### config.mk
export PLATFORM = ihp-sg13g2
export DESIGN_NAME = ks_sum_accumulator
export DESIGN_NICKNAME = d
export VERILOG_FILES = /design/src/rtl/ks_sum_accumulator.sv
export SDC_FILE = /design/constraint.sdc
export NUM_CORES = 1
export LEC_CHECK = 0
export BUFFER_PORTS_ARGS = -buffer_cell sg13g2_buf_1
export CELL_PAD_IN_SITES_DETAIL_PLACEMENT = 1
export CELL_PAD_IN_SITES_GLOBAL_PLACEMENT = 1
export CORE_UTILIZATION = 41
export DETAILED_ROUTE_END_ITERATION = 8
export PLACE_DENSITY_LB_ADDON = 0.08
export SLEW_MARGIN = 20
export SYNTH_ARGS = -nofsm -noshare
export SYNTH_HDL_FRONTEND = slang
export SYNTH_SLANG_ARGS = --single-unit
### constraint.sdc
create_clock -name clk -period 1.55 [get_ports clk]
set_input_delay 0.31 -clock clk [delete_from_list [all_inputs] [get_ports clk]]
set_output_delay 0.31 -clock clk [all_outputs]
set_load 0.01 [all_outputs]
### src/rtl/ks_sum_accumulator.sv
// Accumulates a programmed number of 5-bit {carry,sum} beats from an upstream
// 4-bit adder and presents the total with a sticky overflow flag.
module ks_sum_accumulator #(
  parameter int ACC_W = 8
) (
  input  logic             clk,
  input  logic             rst,
  input  logic             start,
  input  logic [3:0]       len,
  input  logic             abort,
  input  logic             in_valid,
  input  logic [3:0]       in_sum,
  input  logic             in_cout,
  output logic             in_ready,
  output logic             out_valid,
  input  logic             out_ready,
  output logic [ACC_W-1:0] out_acc,
  output logic             out_ovf,
  output logic             busy
);

  typedef enum logic [1:0] {
    IDLE  = 2'd0,
    ACCUM = 2'd1,
    DONE  = 2'd2
  } state_e;

  state_e           state_q, state_d;
  logic [ACC_W-1:0] acc_q, acc_d;
  logic [4:0]       cnt_q, cnt_d;
  logic             ovf_q, ovf_d;
  logic [ACC_W:0]   sum_ext;

  // One extra bit catches the carry out of the accumulator MSB.
  assign sum_ext = {1'b0, acc_q} + (ACC_W+1)'({in_cout, in_sum});

  always_comb begin
    state_d = state_q;
    acc_d   = acc_q;
    cnt_d   = cnt_q;
    ovf_d   = ovf_q;
    case (state_q)
      IDLE: begin
        if (start && !abort) begin
          acc_d   = '0;
          ovf_d   = 1'b0;
          cnt_d   = (len == 4'd0) ? 5'd16 : {1'b0, len};
          state_d = ACCUM;
        end
      end
      ACCUM: begin
        // Abort freezes the partial total rather than folding in a last beat.
        if (in_valid && !abort) begin
          acc_d = sum_ext[ACC_W-1:0];
          ovf_d = ovf_q | sum_ext[ACC_W];
          cnt_d = cnt_q - 5'd1;
          if (cnt_q == 5'd1) state_d = DONE;
        end
      end
      DONE: begin
        if (out_ready) state_d = IDLE;
      end
      default: state_d = IDLE;
    endcase
    if (abort) state_d = IDLE;
  end

  always_ff @(posedge clk or posedge rst) begin
    if (rst) begin
      state_q <= IDLE;
      acc_q   <= '0;
      cnt_q   <= '0;
      ovf_q   <= 1'b0;
    end else begin
      state_q <= state_d;
      acc_q   <= acc_d;
      cnt_q   <= cnt_d;
      ovf_q   <= ovf_d;
    end
  end

  assign in_ready  = (state_q == ACCUM);
  assign out_valid = (state_q == DONE);
  assign busy      = (state_q != IDLE);
  assign out_acc   = acc_q;
  assign out_ovf   = ovf_q;

endmodule

==> results.md, run 1 <==
Synthesis:
- In the synthesized netlist, the cells that appear most often are 16 x sg13g2_dfrbpq_1, 14 x sg13g2_o21ai_1, 12 x sg13g2_nor2_1.
- The share of synthesized area in the top cell type comes to 44.58%.
- Synthesis inferred 16 register bits.
- Summing the areas of all xor and xnor instances in the mapped netlist gives 4.954% of the synthesized area.
- The post-synthesis area per instance is 15.03 sq um.
- Synthesis produced a netlist with a net count of 132.
- By area the synthesized netlist is led by sg13g2_dfrbpq_1 45%, sg13g2_o21ai_1 7.2%, sg13g2_nor2_1 5.0%, sg13g2_a221oi_1 4.1%, sg13g2_xnor2_1 3.3%.
- The most instantiated library cell after synthesis is sg13g2_dfrbpq_1.
- Counting every instance in the synthesized netlist gives 117.
- After synthesis, the netlist uses 28 different library cells.
- The compound-cell area share of the yosys netlist is 17.85%.
- The sequential share of the synthesized area is 44.58%.
- The cell area after synthesis is 1758 sq um.
- For this run, the number of Yosys warnings is 1.
- For this run, the leading register cell type out of synthesis is sg13g2_dfrbpq_1.
- The multiplexer area fraction after synthesis is 2.167%.
- The dominant combinational cell family by area after synthesis is simple AND/OR/NAND/NOR gates.
- The simple-gate portion of the synthesized area is 27.56%.
- sg13g2_dfrbpq_1 takes more of the synthesized area than any other cell.

Layout:
- Cells with a size suffix above 1 make up 5.195% of the layout.
- The number of antenna diodes in the final layout is 0.
- The net count of the finished layout is 171.
- The synthesis-to-layout area growth is 15.79%.
- Measured on the finished design, the core utilization comes to 51.94%.

Floorplan:
- The floorplan step set the die height to 100.5 um.
- The area of the placeable core is 3919 sq um.
- For this configuration, the core starts out at a cell density of 44.86%.
- The number of well-tap cells placed is 0.
- The floorplan row count is 16.
- The die width is 100.5 um.
- The die covers 10100 sq um.
- 27 I/O pins were placed.

Power:
- The internal power summed over all cells is 827.6 uW.
- The portion of total power attributed to combinational logic is 20.7%.
- The share of power burned in registers is 64.8%.
- In this run, the clock network consumes 14.5% of the power.
- In this run switching power makes up 25.31% of total power.
- Summed over all nets, the switching power comes to 280.5 uW.
- The static leakage power is 0.1086 uW.
- The total power per unit cell area is 544.4 nW/um^2.
- The total power draw is 1108 uW.
- Across the VDD grid, the largest voltage drop is 4.672 mV.

Detailed routing:
- The detailed router finished its first iteration with 45 violations.
- Summed over all nets, wire length on Metal3 after detailed routing comes to 1.667 mm.
- The DRC violation count after routing is 0.
- For this run, the detailed router's first-pass iteration total came to 4.
- The number of nets with antenna violations after detailed routing is 0.
- The number of vias per cell after detailed routing is 6.292.
- Across all layers, the routed design uses 969 vias.
- The Metal4 layer wire length in the routed design is 135 um.
- The length of routed wiring on Metal2 is 2.227 mm.
- The average routed wire per standard cell is 26.17 um.
- For this block, the routed nets add up to 4.030 mm of wire.

GRT:
- The number of global-route vias before repair came to 1014.
- Entering global routing, the biggest net connects 9 pins.
- The number of antenna violations at the first check in global routing is 0.
- The sum of overflow across all layers after global routing is 0.
- Global routing consumed, over all layers together, 6.200% of the routing resources.
- The wire length of the first global-routing pass is 6.631 mm.

Timing:
- The worst pin sits at a relative slew slack of 80.49%.
- The final period utilization is 83.57%.
- The transition time at the pin with the least slew margin is 489.2 ps.
- Setup violations remaining at the end of the flow were counted as 0.
- Setup repair after global routing left no endpoint under its margin.
- The number of max-fanout violations in the final report came to 0.
- The post-route clock skew is 1.271 ps.
- The total count of max-transition violations in the final report is 0.
- Static timing analysis puts the maximum clock frequency at 0.7720 GHz.
- The worst path needs 1295 ps of the cycle, external delays included.
- Adding up every negative setup slack in the final design gives 0 ps.
- The hold violation total from the final report is 0.

Setup path:
- The required time reported for the critical path endpoint is 1610 ps.
- The signal on the critical path passes through mux2_2 > nand4_1 > a221oi_1 > o21ai_1 > or3_1 > a21oi_1.
- The startpoint-to-endpoint class of the critical path is reg -> reg.
- The endpoint kind of the worst setup timing path is a flip-flop.
- The launching element type of the critical path is a flip-flop.
- The data arrival time of the worst path is 1350 ps.
- Together, buffers and inverters on the worst path number 0.
- On the critical path the largest part of the delay comes from compound AO/OA/AOI/OAI gates.
- On the worst path, the slowest cell contributes a delay of 220 ps.
- The maximum net fanout on the critical path is 4.
- The critical-path cell with the highest stage delay is sg13g2_a221oi_1.

Clock tree:
- After clock tree synthesis, the clock-pin slew on the worst setup and hold paths is 50 ps.
- The clock passes through at most 2 buffers.
- After clock tree synthesis, the flow added hold-fix buffers numbering 0.
- After clock tree synthesis, the setup repair step added 0 buffers.
- The clock latency at the later pin of the worst-skew pair is 180 ps.
- The total of cells resized after clock tree synthesis is 0.
- In this run the number of H-tree levels came out at 2.
- The number of sinks handled by clock tree synthesis is 16.
- Clock tree synthesis selected as its root buffer the cell sg13g2_buf_2.
- The CTS tree is built.
- The number of buffers added by the clock tree synthesis step is 5.

Placed design:
- The half-perimeter wire length after detailed placement is 3.319 mm.
- At the end of routability-driven placement, the weighted congestion stood at 0.5258.
- The number of I/O port buffers is 26.

Outcome:
- The flow ran to the end, and the final reports show no timing, DRC or antenna violations.

Run:
- The number of max-capacitance violations reported is 0.

Worst hold path:
- The path class of the tightest hold or removal check is in -> reg.
-- cells by family (layout without fill, tap and decap cells) --
| kind of cell | after synthesis | count (layout) |
|---|---|---|
| xor+xnor | 6 | 6 |
| simple gates | 54 | 54 |
| buf+inv | 9 | 46 |
| compound gates | 30 | 30 |
| mux | 2 | 2 |
| flops | 16 | 16 |
-- power groups by stage --
stage | clock network, uW | registers, uW | logic [uW]
after floorplan | 0 | 717 | 147
after global placement | 0 | 720 | 221
after detailed placement | 0 | 726 | 232
after CTS | 166 | 718 | 233
after global routing | 185 | 726 | 259
final | 160 | 718 | 229
-- path summary, 6_finish.rpt --
check	startpoint	end	slack, ps	cells after the start
worst max-delay path	state_q[0]	out_acc[7]	250	6
worst min-delay path	abort	state_q[1]	310	2
worst max register to register	state_q[0]	out_acc[7]	250	6
worst min register to register	out_ovf	out_ovf	320	2
max in group asynchronous	rst	out_acc[2]	840	3
min in group asynchronous	rst	cnt_q[2]	430	2
-- flip-flops by register name (all words and copies together), names as in the netlist --
name	count
state_q	2
cnt_q	5
out_ovf	1
out_acc	8
-- per-layer routing --
metal   global-route usage (%)  share of wire [%]
Metal3                   8.740                 41
Metal5                       0                  0
Metal4                  0.2969                3.3
Metal2                   16.82                 55
-- through the flow --
| stage | worst slack (ps) | std cells | cell area, sq um | hold slack [ps] |
|---|---|---|---|---|
| 6_report | 254.6 | 154 | 2036 | 305.7 |
| 5_1_grt | 136.5 | 154 | 2036 | 295.7 |
| 4_1_cts | 232.8 | 154 | 2036 | 302.5 |
| 3_5_place_dp | 59.37 | 149 | 1990 | 309.7 |
| 3_3_place_gp | 166.6 | 149 | 1990 | 286.4 |
| 2_1_floorplan | 367.7 | 117 | 1758 | 280.6 |
-- worst register-to-register path, stage by stage, from the launching register on --
cell and delay, ps:
sg13g2_dfrbpq_1 210, sg13g2_mux2_2 180, sg13g2_nand4_1 140, sg13g2_a221oi_1 220
sg13g2_o21ai_1 180, sg13g2_or3_1 170, sg13g2_a21oi_1 80
-- area by class of cell --
class                           count  area, sq um
Sequential cell                    16        783.8
Inverter                            8        43.55
Timing Repair Buffer               33        239.5
Fill cell                         292         1883
Multi-Input combinational cell     92        923.5
Clock buffer                        5        45.36
-- placed cells by master, fill, tap and decap left out, types with 2 or more instances in the layout --
| cell type | n |
|---|---|
| sg13g2_nor3_1 | 3 |
| sg13g2_buf_1 | 33 |
| sg13g2_a22oi_1 | 2 |
| sg13g2_a21o_1 | 3 |
| sg13g2_buf_2 | 5 |
| sg13g2_nor2b_1 | 3 |
| sg13g2_or2_1 | 6 |
| sg13g2_nand3_1 | 3 |
| sg13g2_inv_1 | 8 |
| sg13g2_a21oi_1 | 6 |
| sg13g2_nor2_1 | 12 |
| sg13g2_xnor2_1 | 4 |
| sg13g2_nand2_1 | 7 |
| sg13g2_and2_1 | 5 |
| sg13g2_dfrbpq_1 | 16 |
| sg13g2_nand2b_1 | 4 |
| sg13g2_o21ai_1 | 14 |
| sg13g2_xor2_1 | 2 |
| sg13g2_a221oi_1 | 5 |
| sg13g2_nor4_1 | 3 |
| sg13g2_nand4_1 | 2 |
Note: power is estimated with default switching activity, not from simulation.
==> inputs of run 2 (changes only) <==
--- a/config.mk
+++ b/config.mk
@@ -8,7 +8,7 @@
 export BUFFER_PORTS_ARGS = -buffer_cell sg13g2_buf_1
 export CELL_PAD_IN_SITES_DETAIL_PLACEMENT = 1
 export CELL_PAD_IN_SITES_GLOBAL_PLACEMENT = 1
-export CORE_UTILIZATION = 41
+export CORE_UTILIZATION = 37
 export DETAILED_ROUTE_END_ITERATION = 8
 export PLACE_DENSITY_LB_ADDON = 0.08
 export SLEW_MARGIN = 20
==> constraint.sdc (replaced) <==
create_clock -name clk -period 1.09 [get_ports clk]
set_input_delay 0.218 -clock clk [delete_from_list [all_inputs] [get_ports clk]]
set_output_delay 0.218 -clock clk [all_outputs]
set_load 0.01 [all_outputs]
==> run 2 against run 1 <==
  * The run now ends with setup timing unresolved
  * Critical path depth grew 1
  * Total power grew 48%
  * Sequential share of layout area shrank 4.1 points
  * Wire length grew 3.4%
  * Setup slack lost 320 ps
  * Fmax grew 12%
  * Core utilization grew 0.17 points
  * Clock power grew 44%
  * Clock-buffer cell count is the same
  * Final area grew 13%
  * Critical endpoint unchanged
  * Flip-flop and latch count is the same
==> results.md, run 2 (same netlist as run 1, synthesis figures left out) <==
Layout:
- The post-layout instance count excluding filler cells is 184.
- Fill cells in the final layout number 350.
- The area growth from synthesis to layout is 30.75%.
- The flip-flop count of the largest register, all copies and words added is 8.
- After the last flow step, the layout net total stands at 201.
- The final antenna diode count is 0.
- Leaving out fill and tap cells, the most frequent cells in the layout are 61 x sg13g2_buf_1, 14 x sg13g2_o21ai_1, 12 x sg13g2_dfrbpq_1.
- The most common cell after layout, fill and taps aside is sg13g2_buf_1.
- The fraction of final layout cells sized beyond drive strength 1 is 11.41%.

Setup path:
- The register-to-register path setup slack is -60 ps.
- The startpoint identified for the worst register-to-register timing path is state_q[0].
- The launching element type of the critical path is a flip-flop.
- The capture point of the worst reg-to-reg path is out_acc[7].
- The number of cells traversed by the worst register-to-register path is 7.
- The start point of the critical path is state_q[0].
- The data arrival time of the worst path is 1220 ps.
- Along the worst path, the maximum fanout reaches 3.
- In this run the worst setup path terminates at out_acc[7].
- STA classifies the critical path endpoint as a flip-flop.
- The required time reported for the critical path endpoint is 1160 ps.
- The startpoint-to-endpoint class of the critical path is reg -> reg.

Power:
- The total power per unit cell area is 714.5 nW/um^2.
- VDD sags by at most 4.240 mV.
- The total power draw is 1643 uW.
- In this run the static leakage power is 0.1186 uW.

Timing:
- The hold violation total from the final report came to 0.
- The total count of max-transition violations in the final report was 0.
- Counting I/O delays and the setup requirement, the final critical path takes 1152 ps.
- At the pin with the least slew margin, the transition time is 238.1 ps.
- In this run the tightest slew margin relative to its limit is 90.50%.
- Setup violations remaining at the end of the flow were counted as 4.
- The fmax is 0.8681 GHz.
- Dividing the final minimum period by the clock period gives 105.7%.
- The number of max-fanout violations in the final report is 0.
- The post-route clock skew is 8.784 ps.
- The final worst hold slack is 214.5 ps.
- Setup slack on the critical path of the routed design comes to -61.90 ps.
- Setup repair after global routing could not meet its margin everywhere.

Placed design:
- The cell total after placement is 171.
- In this run the tool buffered the top-level ports with 26 buffer cells.
- The worst slack at placement is -162.3 ps.
- Summed over all nets, the half-perimeter wirelength after detailed placement is 3.353 mm.
- The final estimated routing congestion in global placement is 0.4970.

Floorplan:
- The number of well-tap cells placed is 0.
- The die covers 10800 sq um.
- The initialized floorplan defines 17 standard-cell rows.
- After floorplanning, the core was sized to cover 4411 sq um.
- The height of the die is 103.9 um.
- For this configuration, the core starts out at a cell density of 39.86%.
- 27 I/O pins were placed.
- The die width is 103.9 um.

Detailed routing:
- After detailed routing, the number of remaining DRC violations is 0.
- The detailed router finished its first iteration with 63 violations.
- The number of nets with antenna violations after detailed routing is 0.
- Summed over all nets, wire length on Metal3 after detailed routing comes to 1.787 mm.
- Wire segments on Metal4 add up to 47 um in the final route.
- The length of routed wiring on Metal2 is 2.334 mm.
- The average routed wire per standard cell is 22.66 um.
- The total wire length after detailed routing is 4.169 mm.
- The first TritonRoute pass finished after 4 iterations.
- The number of vias per cell after detailed routing is 5.658.
- The routed via count is 1041.

Outcome:
- The checks that failed: setup timing.
- The flow ran to the end, but the final reports show violations.

Clock tree:
- The total of hold buffers inserted after clock tree synthesis is 0.
- The tree is rooted in a sg13g2_buf_2.
- CTS built an H-tree with a depth of 2.
- The clock edge transition at the registers on the reported setup and hold paths is 60 ps.
- The clock latency at the later pin of the worst-skew pair is 190 ps.
- The number of sinks handled by clock tree synthesis is 16.
- The number of buffers added by the clock tree synthesis step is 5.
- The maximum clock insertion buffer count is 2.
- The CTS tree is built.

GRT:
- Across every metal layer, demand over resource in global routing totals 5.741%.
- The pin count of the biggest net entering global routing is 9.
- The number of global-route vias before repair came to 1133.
- The number of antenna violations at the first check in global routing is 0.
- After global routing the overflow that remains totals 0.
- The first global-routing pass estimated 6.789 mm of wire.

Run:
- The number of max-capacitance violations reported is 0.

Worst hold path:
- The worst hold path class is in -> reg.
run 2: cell types whose count changed in the layout (fill, tap and decap cells not counted), moves of 2 or more:
cell             previous run  this run
sg13g2_dfrbpq_1            16        12
sg13g2_buf_1               33        61
sg13g2_nor2_2               1         3
sg13g2_dfrbpq_2             0         4
sg13g2_nor2_1              12        10
run 2: worst min path at each step:
stage,startpoint,to,slack (ps),depth (start not counted)
after detailed placement,out_ovf,out_ovf,290,2
final,len[3],cnt_q[3],210,3
after CTS,len[3],cnt_q[3],210,3
after global placement,out_ovf,out_ovf,280,2
after global routing,len[3],cnt_q[3],210,3
after floorplan,abort,state_q[1],270,1
run 2: metal layers:
metal,global-route usage (%),share of wire (%),up-vias
Metal1,-,-,565
Metal2,15.06,56,465
Metal3,8.718,43,11
Metal4,0,1.1,0
Metal5,0,0,-
run 2: cell type report:
class | count | area [sq um] | area share (%)
sequential | 16 | 791.1 | 34.41
inverter | 8 | 45.36 | 1.973
multi-input combinational | 92 | 950.7 | 41.36
clock buffer | 5 | 45.36 | 1.973
timing repair buffer | 63 | 466.3 | 20.28
run 2: worst max-delay path, cell delays in order (launching register included):
cell and delay, ps:
sg13g2_dfrbpq_2 200, sg13g2_mux2_2 150, sg13g2_nand4_1 100, sg13g2_a221oi_1 180, sg13g2_o21ai_1 130, sg13g2_buf_1 100, sg13g2_o21ai_1 90, sg13g2_a21oi_1 70
run 2: per-stage QoR:
stage	TNS [ps]	utilization (%)	area [sq um]
after floorplan	-5.376	-	1758
after detailed placement	-722.8	48.75	2150
final	-185.7	52.12	2299
after global placement	-416.1	48.75	2150
after global routing	-996.6	52.12	2299
after CTS	-256.6	50.97	2248
run 2: report_power, final:
| part | internal (uW) | switching [uW] |
|---|---|---|
| sequential | 943 | 61.4 |
| clock | 90.9 | 139 |
| combinational | 193 | 215 |
| total | 1230 | 415 |
run 2: timing repair:
item                                    CTS  global route
setup buffers                             4             4
endpoints found under the hold margin     0             0
gates cloned                              0             0
gates resized for setup                   7             7
endpoints found under the setup margin    6            10
pin swaps                                11            10
==> inputs of run 3 (changes only) <==
--- a/config.mk
+++ b/config.mk
@@ -8,6 +8,7 @@
 export BUFFER_PORTS_ARGS = -buffer_cell sg13g2_buf_1
 export CELL_PAD_IN_SITES_DETAIL_PLACEMENT = 1
 export CELL_PAD_IN_SITES_GLOBAL_PLACEMENT = 1
+export CORE_MARGIN = 25
 export CORE_UTILIZATION = 37
 export DETAILED_ROUTE_END_ITERATION = 8
 export PLACE_DENSITY_LB_ADDON = 0.08
==> run 3 against run 2 <==
  * The flow still finishes with violations (setup timing)
  * Total power is 2.6% higher
  * Clock-buffer cell count did not move
  * Critical path depth stayed put
  * Wire length rose by 20%
  * Clock power about the same
  * Die area rose by 31%
  * Largest cell class unchanged
  * Largest power group unchanged
==> results.md, run 3 (same netlist as run 1, synthesis figures left out) <==
Floorplan:
- The die width is 118.9 um.
- In this run the count of I/O pins placed on the die edge is 27.
- The floorplan step defined a die boundary enclosing 14150 sq um.
- Measured along the y axis, the die boundary spans 118.9 um.
- The core region is 4380 sq um.
- The starting utilization of the core area is 40.14%.
- The number of well-tap cells placed is 0.
- The floorplan has 17 rows.

Power:
- In this run the static leakage power is 0.1130 uW.
- The total power per unit cell area is 711.0 nW/um^2.
- VDD sags by at most 4.501 mV.
- The total power draw is 1685 uW.

Placed design:
- Timing analysis after detailed placement gives a worst setup slack of -179.9 ps.
- Detailed placement ended at an HPWL of 3.840 mm.
- The area of placed instances is 2166 sq um.
- During placement, the flow inserted port buffers numbering 26.
- The final estimated routing congestion in global placement is 0.5089.

Detailed routing:
- The number of nets with antenna violations after detailed routing is 0.
- The routed via count is 1146.
- The number of vias per cell after detailed routing is 6.096.
- The average routed wire per standard cell is 26.57 um.
- In the routed design, unresolved DRC markers number 0.
- In this run, the number of DRC markers left after iteration 0 of detailed routing was 64.
- The first-pass detailed-route iteration total is 4.
- After detailed routing, the total wire length is 4.995 mm.

Layout:
- Leaving out fill and tap cells, the most frequent cells in the layout are 58 x sg13g2_buf_1, 14 x sg13g2_o21ai_1, 14 x sg13g2_dfrbpq_1.
- The synthesis-to-layout area growth is 34.78%.
- The final layout contains 205 nets.
- Measured on the finished design, the core utilization comes to 54.10%.
- The flip-flop count of the largest register, all copies and words added is 8.
- The fraction of final layout cells sized beyond drive strength 1 is 14.89%.
- The library cell used most frequently in the layout, excluding fill and tap cells, is sg13g2_buf_1.
- The area of all placed cells without fillers is 2370 sq um.
- The number of fillers in the final layout is 337.
- The repair_antennas step left the layout with diodes totalling 0.

Clock tree:
- Clock tree synthesis inserted a total of 5 buffers.
- TritonCTS built the clock tree.
- The clock edge transition at the registers on the reported setup and hold paths is 60 ps.
- The clock passes through at most 2 buffers.
- The H-tree was split into 2 levels.
- The clock latency at the later pin of the worst-skew pair is 190 ps.
- The number of sinks handled by clock tree synthesis is 16.
- In this run the clock root is driven by a sg13g2_buf_2.

Timing:
- Subtracting the final worst setup slack from the clock period gives 1249 ps.
- The post-route clock skew is 6.364 ps.
- For the pin with the worst max-slew slack, the measured transition is 252.4 ps.
- The relative slew slack is 89.93%.
- The final period utilization is 114.6%.
- The total count of max-transition violations in the final report is 0.
- The number of max-fanout violations in the final report came to 0.
- The hold violation total from the final report is 0.
- The fmax is 0.8008 GHz.
- Setup violations remaining at the end of the flow were counted as 5.
- The final worst slack is -158.8 ps.
- Setup repair after global routing could not meet its margin everywhere.

Setup path:
- The dominant cell type by count on the critical path is sg13g2_o21ai_1.
- The maximum net fanout on the critical path is 3.
- The worst setup path is captured at a flip-flop.
- The critical-path cell with the highest stage delay is sg13g2_a221oi_1.
- The required time reported for the critical path endpoint is 1160 ps.
- The worst stage delay on the critical path is 210 ps.
- The startpoint-to-endpoint class of the critical path is reg -> reg.
- The launching element type of the critical path is a flip-flop.
- Data on the critical path arrives at its endpoint at 1320 ps.
- Traced cell by cell, the critical path runs through mux2_2 > nand4_1 > a221oi_1 > o21ai_1 > buf_2 > o21ai_1 > a21oi_1.

GRT:
- Entering global routing, the biggest net connects 9 pins.
- The wire length of the first global-routing pass is 7.812 mm.
- The number of global-route vias before repair came to 1142.
- The number of antenna violations at the first check in global routing is 0.
- After global routing the overflow that remains totals 0.
- Across every metal layer, demand over resource in global routing totals 5.195%.

Run:
- The number of max-capacitance violations reported is 0.

Worst hold path:
- The path class of the tightest hold or removal check is in -> reg.

Outcome:
- The final reports fail on setup timing.
- The flow ran to the end, but the final reports show violations.
[run 3: per-stage QoR]
stage | hold slack, ps | TNS, ps | cells
finish | 227.7 | -478.5 | 188
floorplan | 270.7 | -5.376 | 117
detailed placement | 288.7 | -697.9 | 173
CTS | 221.1 | -276.9 | 184
global placement | 282.8 | -390.6 | 173
global route | 206.3 | -1072 | 188
[run 3: critical path: cells and delay by family, from the launching register on]
kind                   cells  cell delay [ps]
AOI/OAI and AO/OA          4              530
DFF                        1              200
muxes                      1              160
and+or+nand+nor            1              130
buffers and inverters      1              110
[run 3: power by group]
part | switching [uW] | total [uW] | internal, uW
Sequential | 69.3 | 1010 | 942
Clock | 138 | 229 | 90.9
Combinational | 237 | 445 | 208
Total | 444 | 1680 | 1240
[run 3: layout make-up]
type | count | area [sq um] | share of cell area [%]
timing repair buffer | 67 | 528.0 | 22.28
sequential | 16 | 787.5 | 33.23
multi-input combinational | 92 | 963.4 | 40.66
clock buffer | 5 | 45.36 | 1.914
inverter | 8 | 45.36 | 1.914
[run 3: per-layer routing]
metal   track usage [%]  routed length, um  up-vias
Metal5                0                  0        -
Metal4                0                225        0
Metal3            7.065               1948       28
Metal2            14.62               2821      546
Metal1                -                  -      572
[run 3: worst paths after layout]
path | start | to | slack, ps | cells past startpoint
worst min-delay path | out_ready | state_q[1] | 230 | 3
worst max register to register | state_q[0] | out_acc[7] | -160 | 7
worst max-delay path | state_q[0] | out_acc[7] | -160 | 7
min in group asynchronous | rst | cnt_q[0] | 260 | 2
max in group asynchronous | rst | cnt_q[4] | 530 | 3
worst min register to register | out_ovf | out_ovf | 300 | 2
[run 3: repair_timing]
item / in CTS / in global routing
endpoints found under the setup margin: 7 / 15
hold buffers: 0 / 0
pin swaps: 11 / 12
setup buffers: 6 / 4
gates resized for setup: 8 / 10
gates cloned: 0 / 0
